This design was run with a modified .lib file in place of the original IHP SG13G2 PDK's. Gate delays, capacitances and power were changed (see the excerpt below), so these are not the results of the original IHP SG13G2. The PDK's .lef, .gds and wire RC files are unchanged.

--- src/rtl/md_issue.sv ---
// Issue controller between the E stage and the multiply/divide unit.
// Optional MD_FAST_START_EN: launch md_start combinationally in the accept cycle (no ISSUE state).
module md_issue (
    input  logic        clk,
    input  logic        reset,
    input  logic        req_valid,
    input  logic [2:0]  req_op,
    input  logic [31:0] req_a,
    input  logic [31:0] req_b,
    output logic        req_ready,
    output logic        stall,
    input  logic        flush,
    output logic [31:0] rd_data,
    output logic        md_start,
    output logic [2:0]  md_opt,
    output logic [31:0] md_v1,
    output logic [31:0] md_v2,
    input  logic        md_busy,
    input  logic [31:0] md_hi,
    input  logic [31:0] md_lo
);

`ifdef MD_FAST_START_EN
    typedef enum logic {IDLE, WAIT} state_t;
`else
    typedef enum logic [1:0] {IDLE, ISSUE, WAIT} state_t;
`endif

    state_t      state, state_next;
    logic        start_op;
    logic        accept;
    logic        start_acc;
    logic [2:0]  opt_q;
    logic [31:0] v1_q, v2_q;

    assign start_op  = (req_op[2:1] != 2'b11);
    // Accept is held off during reset so nothing is taken while the MD unit is also resetting.
    assign accept    = req_valid & ~flush & ~reset &
                       ((state == IDLE) | ((state == WAIT) & ~md_busy));
    assign start_acc = accept & start_op;

    always_ff @(posedge clk) begin
        if (reset) begin
            state <= IDLE;
        end else begin
            state <= state_next;
        end
    end

    always_comb begin
        state_next = state;
        case (state)
            IDLE: begin
`ifdef MD_FAST_START_EN
                if (start_acc) state_next = WAIT;
`else
                if (start_acc) state_next = ISSUE;
`endif
            end
`ifndef MD_FAST_START_EN
            ISSUE: begin
                state_next = flush ? IDLE : WAIT;
            end
`endif
            WAIT: begin
                if (!md_busy) begin
`ifdef MD_FAST_START_EN
                    state_next = start_acc ? WAIT : IDLE;
`else
                    state_next = start_acc ? ISSUE : IDLE;
`endif
                end
            end
            default: state_next = IDLE;
        endcase
    end

    always_ff @(posedge clk) begin
        if (reset) begin
            opt_q <= '0;
            v1_q  <= '0;
            v2_q  <= '0;
        end else if (start_acc) begin
            opt_q <= req_op;
            v1_q  <= req_a;
            v2_q  <= req_b;
        end
    end

    always_comb begin
        req_ready = accept;
        stall     = req_valid & ~accept;
        rd_data   = '0;
        if (accept && !start_op) begin
            rd_data = req_op[0] ? md_lo : md_hi;
        end
`ifdef MD_FAST_START_EN
        md_start = start_acc;
        md_opt   = start_acc ? req_op : opt_q;
        md_v1    = start_acc ? req_a  : v1_q;
        md_v2    = start_acc ? req_b  : v2_q;
`else
        md_start = (state == ISSUE) & ~flush & ~reset;
        md_opt   = opt_q;
        md_v1    = v1_q;
        md_v2    = v2_q;
`endif
    end

endmodule
--- config.mk ---
export PLATFORM = ihp-sg13g2
export DESIGN_NAME = md_issue
export DESIGN_NICKNAME = d
export VERILOG_FILES = /design/src/rtl/md_issue.sv
export SDC_FILE = /design/constraint.sdc
export NUM_CORES = 1
export LEC_CHECK = 0
export BUFFER_PORTS_ARGS = -buffer_cell sg13g2_buf_2
export CAP_MARGIN = 20
export CORE_ASPECT_RATIO = 0.8
export CORE_MARGIN = 22
export CORE_UTILIZATION = 35
export DETAILED_ROUTE_END_ITERATION = 10
export GPL_ROUTABILITY_DRIVEN = 0
export GPL_TIMING_DRIVEN = 1
export LIB_FILES = /design/modified/sg13g2_stdcell_typ_1p20V_25C.lib
export PLACE_DENSITY = 0.69
export SYNTH_ARGS = -nofsm -noshare
export SYNTH_HDL_FRONTEND = slang
export SYNTH_SLANG_ARGS = --single-unit
--- constraint.sdc ---
create_clock -name clk -period 0.9 [get_ports clk]
set_input_delay 0.135 -clock clk [delete_from_list [all_inputs] [get_ports clk]]
set_output_delay 0.135 -clock clk [all_outputs]
set_load 0.01 [all_outputs]
--- ihp-sg13g2_excerpts/config.mk ---
# Some lines of ihp-sg13g2/config.mk
# A value set with ?= is a default, which the design's own settings replace.
export DONT_USE_CELLS += \
sg13g2_lgcp_1 \
sg13g2_sighold \
sg13g2_slgcp_1 \
sg13g2_dfrbp_2
export IO_PLACER_V ?= Metal2
export IO_PLACER_H ?= Metal3
export MIN_ROUTING_LAYER    ?= Metal2
export MAX_ROUTING_LAYER    ?= Metal5
--- ihp-sg13g2_excerpts/tech.lef ---
# Some lines of ihp-sg13g2/lef/sg13g2_tech.lef
LAYER Metal1
  TYPE ROUTING ;
  DIRECTION HORIZONTAL ;
  PITCH 0.42 ;
  WIDTH 0.16 ;
END Metal1
LAYER Metal2
  TYPE ROUTING ;
  DIRECTION VERTICAL ;
  PITCH 0.48 ;
  WIDTH 0.20 ;
END Metal2
LAYER Metal3
  TYPE ROUTING ;
  DIRECTION HORIZONTAL ;
  PITCH 0.42 ;
  WIDTH 0.20 ;
END Metal3
LAYER Metal4
  TYPE ROUTING ;
  DIRECTION VERTICAL ;
  PITCH 0.48 ;
  WIDTH 0.20 ;
END Metal4
LAYER Metal5
  TYPE ROUTING ;
  DIRECTION HORIZONTAL ;
  PITCH 0.42 ;
  WIDTH 0.20 ;
END Metal5
# Some lines of ihp-sg13g2/lef/sg13g2_stdcell.lef
SITE CoreSite
  CLASS CORE ;
  SIZE 0.48 BY 3.78 ;
END CoreSite
--- ihp-sg13g2_excerpts/setRC.tcl ---
# Some lines of ihp-sg13g2/setRC.tcl
# Resistance in kohm and capacitance in pF, per um of wire. Final timing uses extracted values instead.
set_layer_rc -layer Metal2 -resistance 2.53519E-03 -capacitance 1.69121E-04
set_layer_rc -layer Metal3 -resistance 1.54329E-03 -capacitance 1.82832E-04
set_layer_rc -layer Metal4 -resistance 6.31424E-04 -capacitance 1.66454E-04
set_layer_rc -layer Metal5 -resistance 6.84051E-04 -capacitance 8.57431E-05
set_wire_rc -signal -resistance 2.07259E-03 -capacitance 1.73072E-04
set_wire_rc -clock -resistance 2.48603E-03 -capacitance 1.44812E-04
--- ihp-sg13g2_excerpts/modified/cells.lib ---
/* modified .lib (not the original values) */
/* An excerpt, not the whole library; the values are the modified ones that the flow read. Cells:
   for some kinds of gate, the type with the most total area after synthesis. It also covers part of
   the worst setup path after layout. Some of that path's arcs have their delay table, with only the
   index points near the path's slews and loads. The other tables are samples, cut to their first
   index points. Other cells, attributes and tables are omitted. */
/* /design/modified/sg13g2_stdcell_typ_1p20V_25C.lib (modified) */
library (sg13g2_stdcell_typ_1p20V_25C) {
  delay_model : table_lookup;
  capacitive_load_unit (1,pf);
  leakage_power_unit : "1pW";
  time_unit : "1ns";
  voltage_unit : "1V";
  nom_voltage : 1.2;
  power_lut_template (POWER_7x7ds1) {
    variable_1 : input_transition_time;
    variable_2 : total_output_net_capacitance;
  }
  lu_table_template (TIMING_DELAY_7x7ds1) {
    variable_1 : input_net_transition;
    variable_2 : total_output_net_capacitance;
  }
  power_lut_template (passive_POWER_7x1ds1) {
    variable_1 : input_transition_time;
  }
  cell (sg13g2_a21oi_1) {
    area : 9.072;
    cell_leakage_power : 145.386;
    pin (Y) {
      direction : "output";
      function : "!((A1*A2)+B1)";
      max_capacitance : 0.3;
      timing () {
        related_pin : "A1";
        timing_sense : negative_unate;
        timing_type : combinational;
        cell_rise (TIMING_DELAY_7x7ds1) {
          index_1 ("0.0186, 0.0966, 0.174");
          index_2 ("0.001, 0.0234");
          values ( \
            "0.0614524, 0.234101", \
            "0.0951686, 0.276622", \
            "0.113625, 0.312372" \
          );
        }
      }
    }
    pin (A1) {
      direction : "input";
      capacitance : 0.00244128;
    }
    pin (A2) {
      direction : "input";
      capacitance : 0.00247009;
    }
    pin (B1) {
      direction : "input";
      capacitance : 0.00233141;
    }
  }
  cell (sg13g2_and3_1) {
    area : 12.7008;
    cell_leakage_power : 234.659;
    pin (X) {
      direction : "output";
      function : "(A*B*C)";
      max_capacitance : 0.3;
      timing () {
        related_pin : "A";
        timing_sense : positive_unate;
        timing_type : combinational;
        cell_rise (TIMING_DELAY_7x7ds1) {
          index_1 ("0.0186, 0.0966, 0.174");
          index_2 ("0.001, 0.0234");
          values ( \
            "0.0800114, 0.147302", \
            "0.108313, 0.176058", \
            "0.128916, 0.198027" \
          );
        }
      }
    }
    pin (A) {
      direction : "input";
      capacitance : 0.00164822;
    }
    pin (B) {
      direction : "input";
      capacitance : 0.00163437;
    }
    pin (C) {
      direction : "input";
      capacitance : 0.00163961;
    }
  }
  cell (sg13g2_buf_16) {
    area : 45.36;
    cell_leakage_power : 1510.08;
    pin (X) {
      direction : "output";
      function : "A";
      max_capacitance : 4.8;
    }
    pin (A) {
      direction : "input";
      capacitance : 0.0122759;
    }
  }
  cell (sg13g2_buf_2) {
    area : 9.072;
    pin (X) {
      direction : "output";
      function : "A";
      max_capacitance : 0.6;
      timing () {
        related_pin : "A";
        timing_sense : positive_unate;
        timing_type : combinational;
        cell_rise (TIMING_DELAY_7x7ds1) {
          index_1 ("0.0186, 0.0966, 0.174");
          index_2 ("0.001, 0.0468");
          values ( \
            "0.0527042, 0.11863", \
            "0.0878979, 0.15484", \
            "0.110669, 0.179003" \
          );
        }
      }
    }
    pin (A) {
      direction : "input";
      capacitance : 0.00188587;
    }
  }
  cell (sg13g2_buf_8) {
    area : 23.5872;
    pin (X) {
      direction : "output";
      function : "A";
      max_capacitance : 2.4;
      timing () {
        related_pin : "A";
        timing_sense : positive_unate;
        timing_type : combinational;
        cell_fall (TIMING_DELAY_7x7ds1) {
          index_1 ("0.0186, 0.0966, 0.174");
          index_2 ("0.001, 0.1872");
          values ( \
            "0.0592584, 0.120869", \
            "0.0941861, 0.156934", \
            "0.117441, 0.182223" \
          );
        }
      }
    }
    pin (A) {
      direction : "input";
      capacitance : 0.00616736;
    }
  }
  cell (sg13g2_dfrbpq_1) {
    area : 48.9888;
    cell_leakage_power : 1087.4;
    pin (Q) {
      direction : "output";
      function : "IQ";
      max_capacitance : 0.3;
      timing () {
        related_pin : "CLK";
        timing_sense : non_unate;
        timing_type : rising_edge;
        cell_fall (TIMING_DELAY_7x7ds1) {
          index_1 ("0.0186, 0.0966");
          index_2 ("0.001, 0.0234, 0.039");
          values ( \
            "0.208285, 0.282309, 0.329037", \
            "0.259057, 0.333252, 0.380164" \
          );
        }
      }
    }
    pin (CLK) {
      direction : "input";
      capacitance : 0.00271429;
      internal_power () {
        rise_power (passive_POWER_7x1ds1) {
          index_1 ("0.0186, 0.0966");
          values ( \
            "0.00938978, 0.00906142" \
          );
        }
      }
    }
    pin (D) {
      direction : "input";
      capacitance : 0.00139123;
    }
    pin (RESET_B) {
      direction : "input";
      capacitance : 0.00498493;
    }
    ff (IQ,IQN) {
      clear : "RESET_B'";
      clocked_on : "CLK";
      next_state : "D";
    }
  }
  cell (sg13g2_inv_1) {
    area : 5.4432;
    cell_leakage_power : 85.6844;
    pin (Y) {
      direction : "output";
      function : "!(A)";
      max_capacitance : 0.3;
      timing () {
        related_pin : "A";
        timing_sense : negative_unate;
        timing_type : combinational;
        cell_rise (TIMING_DELAY_7x7ds1) {
          index_1 ("0.0186, 0.0966");
          index_2 ("0.001, 0.0234");
          values ( \
            "0.0160405, 0.0662196", \
            "0.0310701, 0.0993556" \
          );
        }
      }
    }
    pin (A) {
      direction : "input";
      capacitance : 0.00223661;
    }
  }
  cell (sg13g2_mux2_1) {
    area : 18.144;
    cell_leakage_power : 307.924;
    pin (X) {
      direction : "output";
      function : "(!S*A0)+(S*A1)";
      max_capacitance : 0.3;
      timing () {
        related_pin : "A0";
        timing_sense : positive_unate;
        timing_type : combinational;
        cell_rise (TIMING_DELAY_7x7ds1) {
          index_1 ("0.0186, 0.0966, 0.174");
          index_2 ("0.001, 0.0234");
          values ( \
            "0.0769849, 0.1458", \
            "0.111591, 0.18073", \
            "0.13514, 0.20515" \
          );
        }
      }
      internal_power () {
        related_pin : "S";
        rise_power (POWER_7x7ds1) {
          index_1 ("0.0186, 0.0966");
          index_2 ("0.001, 0.0234");
          values ( \
            "0.00934907, 0.00974109", \
            "0.00925499, 0.00962713" \
          );
        }
      }
    }
    pin (A0) {
      direction : "input";
      capacitance : 0.00225225;
    }
    pin (A1) {
      direction : "input";
      capacitance : 0.00233653;
    }
    pin (S) {
      direction : "input";
      capacitance : 0.00409075;
    }
  }
  cell (sg13g2_nand4_1) {
    area : 10.8864;
    cell_leakage_power : 185.891;
    pin (Y) {
      direction : "output";
      function : "!(A*B*C*D)";
      max_capacitance : 0.3;
      timing () {
        related_pin : "C";
        timing_sense : negative_unate;
        timing_type : combinational;
        cell_fall (TIMING_DELAY_7x7ds1) {
          index_1 ("0.0186, 0.0966, 0.174");
          index_2 ("0.001, 0.0234");
          values ( \
            "0.0704788, 0.228831", \
            "0.0933076, 0.255521", \
            "0.109259, 0.278721" \
          );
        }
      }
    }
    pin (A) {
      direction : "input";
      capacitance : 0.00192359;
    }
    pin (B) {
      direction : "input";
      capacitance : 0.00201693;
    }
    pin (C) {
      direction : "input";
      capacitance : 0.00202948;
    }
    pin (D) {
      direction : "input";
      capacitance : 0.00200956;
    }
  }
  cell (sg13g2_nor2_1) {
    area : 7.2576;
    pin (Y) {
      direction : "output";
      function : "!(A+B)";
      max_capacitance : 0.3;
      timing () {
        related_pin : "A";
        timing_sense : negative_unate;
        timing_type : combinational;
        cell_rise (TIMING_DELAY_7x7ds1) {
          index_1 ("0.0186, 0.0966");
          index_2 ("0.001, 0.0234");
          values ( \
            "0.0432063, 0.178105", \
            "0.0675789, 0.210161" \
          );
        }
      }
    }
    pin (A) {
      direction : "input";
      capacitance : 0.00228051;
    }
    pin (B) {
      direction : "input";
      capacitance : 0.00218929;
    }
  }
  cell (sg13g2_nor2b_1) {
    area : 9.072;
    cell_leakage_power : 177.151;
    pin (Y) {
      direction : "output";
      function : "!(A+!B_N)";
      max_capacitance : 0.3;
      internal_power () {
        related_pin : "B_N";
        rise_power (POWER_7x7ds1) {
          index_1 ("0.0186, 0.0966");
          index_2 ("0.001, 0.0234, 0.039");
          values ( \
            "0.00576291, 0.00598382, 0.00596805", \
            "0.00563132, 0.00591409, 0.00603783" \
          );
        }
      }
    }
    pin (A) {
      direction : "input";
      capacitance : 0.00219261;
    }
    pin (B_N) {
      direction : "input";
      capacitance : 0.00169945;
    }
  }
  cell (sg13g2_o21ai_1) {
    area : 9.072;
    cell_leakage_power : 170.964;
    pin (Y) {
      direction : "output";
      function : "!((A1+A2)*B1)";
      max_capacitance : 0.3;
      timing () {
        related_pin : "A1";
        timing_sense : negative_unate;
        timing_type : combinational;
        cell_rise (TIMING_DELAY_7x7ds1) {
          index_1 ("0.0186, 0.0966, 0.174");
          index_2 ("0.001, 0.0234, 0.039");
          values ( \
            "0.0882308, 0.295188, 0.436899", \
            "0.12586, 0.337962, 0.480047", \
            "0.150327, 0.37457, 0.517175" \
          );
        }
      }
    }
    pin (A1) {
      direction : "input";
      capacitance : 0.00269724;
    }
    pin (A2) {
      direction : "input";
      capacitance : 0.00267248;
    }
    pin (B1) {
      direction : "input";
      capacitance : 0.0025677;
    }
  }
  cell (sg13g2_tiehi) {
    area : 7.2576;
    cell_leakage_power : 58.0661;
    pin (L_HI) {
      direction : "output";
      function : "1";
    }
  }
}
# results with the modified .lib
Use of the excerpt's cells after synthesis
cells by type
  cell type        count  total area (sq um)
  dfrbpq_1         69     3380.2
  mux2_1           65     1179.4
  nor2b_1          99     898.1
  a21oi_1          32     290.3
  nor2_1           33     239.5
  buf_16           5      226.8
  nand4_1          4      43.5
  inv_1            5      27.2
  and3_1           1      12.7
  o21ai_1          1      9.1
  tiehi            1      7.3
  other types (9)  32     292.1
  total            347    6606.2

Worst setup path after layout, arc by arc
With extracted wires. A load is pins plus wire; the timer also models wire resistance, so a delay can differ from the table's value at that load.

start of the path
  kind = register to output
  clock arrival at the launching flip-flop = 0.2273 ns

arcs
  cell type  pins      edges         wire delay to the input (ns)  input transition (ns)  load (pF)  cell delay (ns)  output arrival (ns)
  dfrbpq_1   CLK -> Q  rise -> fall  0.0000                        0.0228                 0.0081     0.2343           0.4616
  nor2_2     B -> Y    fall -> rise  0.0001                        0.0454                 0.0051     0.0531           0.5148
  buf_2      A -> X    rise -> rise  0.0000                        0.0443                 0.0074     0.0735           0.5883
  nand4_1    C -> Y    rise -> fall  0.0001                        0.0259                 0.0072     0.1164           0.7048
  buf_8      A -> X    fall -> fall  0.0001                        0.1015                 0.0446     0.1100           0.8149
  buf_8      A -> X    fall -> fall  0.0011                        0.0316                 0.0461     0.0796           0.8956
  nor2_1     A -> Y    fall -> rise  0.0009                        0.0300                 0.0032     0.0600           0.9564
  buf_2      A -> X    rise -> rise  0.0000                        0.0536                 0.0136     0.0867           1.0432

at the end point
  arrival = 1.0434 ns
  required time = 0.7650 ns
  setup slack = -0.2784 ns

# results with the modified .lib
==> run_results.csv <==
group,metric,value,unit
die,die_area,33000,µm²
global_routing,grt_max_degree,17,
yosys,ys_seq_area_share,51.2,%
critical_path,critPathCaptureType,"output port",
yosys,ys_types,20,
yosys,avgSynthCellArea,19.0,µm²
global_routing,antenna_found_initial,0,
clock_network,cts_hold_buf,0,
clock_network,cts_made_buffers,17,
timing,worst_slew_pin_slew,0.139,ns
route,vias,3417,
yosys,syn_inst,347,
power_and_ir_drop,p_per_area,857,nW/µm²
timing,setup_ws,-0.278,ns
die,std_cell_rows,32,
global_routing,grt_pass1_vias,3755,
clock_network,clock_latency,0.23,ns
timing,fin_worst_skew,0.00372,ns
global_routing,track_usage,7.68,%
place,dp.cells,683,
clock_network,clock-root-buffer,"buf_8",
cells_and_area,fill_cells,988,
min_path,min-delay-start,"req_a[1]",
timing,fmax,849,MHz
flow_run,drv_cap,0,
route,viasPerCell,4.75,
critical_path,rr_startpoint,"state[0]",
clock_network,clock_tree.buffer_depth,2,
clock_network,h-tree-depth,4,
critical_path,start_kind,"flip-flop",
yosys,yosysWarnings,1,
power_and_ir_drop,irDropWorstVdd,0.0131,V
cells_and_area,antennaDiodeCount,0,
die,die_y,167,µm
timing,fin_hold_ws,0.103,ns
place,dp_hpwl,16100,µm
timing,drv_fanout,1,
cells_and_area,nNetsFinal,847,
clock_network,cts_tree,"done",
yosys,synth_top_flop_cell,"dfrbpq_1",
cells_and_area,area_delta_synth_final,67.1,%
timing,setup_viol,101,
cells_and_area,final_cell_count_no_fill,720,
yosys,yosysMostFrequentCell,"nor2b_1",
route,wl_per_cell,27.0,µm
run_status,status,"complete, but fails checks",
place,portBuffers,237,
route,drtIter0Drc,98,
yosys,ys_seq_elements,69,
die,pin_count,238,
route,drt-pass1-iter-count,4,
timing,rsz0062_at_grt,"yes",
yosys,synth_top_area_share,51.2,%
power_and_ir_drop,p_leak,621,nW
global_routing,grt_pass1_wl,28200,µm
route,drc,0,
timing,hold_viol,0,
cells_and_area,final_area,11000,µm²
yosys,ys_top_cells_by_area,"dfrbpq_1 (51%), mux2_1 (18%), nor2b_1 (14%), a21oi_1 (4.4%), nor2_1 (3.6%)",
yosys,synth_area,6610,µm²
die,coreArea,18500,µm²
yosys,synth_top_area_cell,"dfrbpq_1",
clock_network,clk_pin_slew,0.02,ns
timing,fin_crit_sh,131,%
critical_path,crit_arrival,1.04,ns
timing,max_slew_margin,94.5,%
place,place_ws,-0.115,ns
critical_path,critPathKind,"flip-flop to output port",
clock_network,cts_sinks,69,
run_status,violations,"max-fanout violations, negative setup slack",
yosys,yosys-top-cells-count,"nor2b_1 (99), dfrbpq_1 (69), mux2_1 (65)",
min_path,worstHoldPathType,"primary input to flip-flop",
place,post_dp_cell_area,9300,µm²
critical_path,crit_fanout,8,
cells_and_area,drive_gt1_share,46.4,%
critical_path,critPathRequiredTime,0.76,ns
timing,maxSlewViolCount,0,
timing,layout_min_cycle_time,1.18,ns
critical_path,cp-startpoint,"state[0]",
route,wirelength,19500,µm
die,num_tap_cells,0,
global_routing,overflow,0,
die,die_w,198,µm
die,start_util,35.7,%
route,ant_nets,0,
[placed cells by master, fill, tap and decap left out]
master / instances
nand4_1: 4
nor2b_2: 2
a221oi_1: 2
nor3_2: 1
inv_1: 5
and2_1: 1
nand3b_1: 1
buf_16: 28
tiehi: 69
nor2b_1: 98
o21ai_1: 1
nor2_2: 30
a21oi_1: 32
buf_1: 33
and3_2: 1
nand2b_1: 1
buf_4: 11
mux2_1: 65
buf_2: 247
dfrbpq_1: 69
buf_8: 14
nor2_1: 3
nand2_1: 2
[metal layers]
layer / share of wire, % / GRT usage, % / vias up / wire length (µm)
Metal5: 0.23 / 0 / - / 45
Metal4: 1.1 / 0.0538 / 2 / 205
Metal3: 50 / 13.9 / 45 / 9690
Metal2: 49 / 17.1 / 1500 / 9520
Metal1: - / - / 1870 / -
[path summary, 6_finish.rpt]
kind | slack, ns | endpoint | depth (start not counted)
min reg2reg | 0.39 | md_opt[1] | 2
max | -0.28 | rd_data[30] | 7
max reg2reg | -0.08 | md_v1[5] | 7
min | 0.10 | md_v1[1] | 2
[through the flow]
step | util, % | total power [W] | TNS (ns)
after floorplan | - | 0.00417 | 0
after global placement | 50.2 | 0.00458 | -5.87
after detailed placement | 50.2 | 0.00460 | -7.19
after CTS | 57.3 | 0.00946 | -13.04
after global routing | 59.6 | 0.00974 | -18.58
final | 59.6 | 0.00946 | -12.83
[cell families after synthesis]
family                 share of synthesized area (%)
multiplexers                                    17.9
flip-flops                                      51.2
buffers and inverters                           6.81
other                                          0.110
AND/OR/NAND/NOR                                 19.1
AO/OA/AOI/OAI                                   4.97
[worst max-delay path, stage by stage (launching register included)]
cell,delay [ns]
dfrbpq_1,0.23
nor2_2,0.05
buf_2,0.07
nand4_1,0.12
buf_8,0.11
buf_8,0.08
nor2_1,0.06
buf_2,0.09
[sequential cells by signal (all words and copies together), names as in the netlist]
name / count
state: 2
md_v2: 32
md_v1: 32
md_opt: 3
[area by class of cell]
| cell class | instances | area, µm² | area share [%] |
|---|---|---|---|
| clock buffer | 28 | 909 | 8.24 |
| inverter | 5 | 27.2 | 0.247 |
| multi-input combinational | 244 | 2890 | 26.2 |
| sequential | 69 | 3380 | 30.6 |
| tie | 69 | 501 | 4.54 |
| timing repair buffer | 305 | 3330 | 30.2 |
[timing repair]
item | 4_1_cts | 5_1_grt
setup buffers | 6 | 6
setup endpoints to repair | 94 | 103
hold endpoints to repair | 0 | 0
pin swaps | 0 | 10
resized for setup | 55 | 40
[power by group]
group	switching [W]	total [W]	internal (W)
Clock	0.000983	0.00476	0.00378
Sequential	0.0000366	0.00372	0.00369
Combinational	0.000323	0.000977	0.000654
Total	0.00134	0.00946	0.00812
No activity file was read; power rests on OpenSTA's default activity.
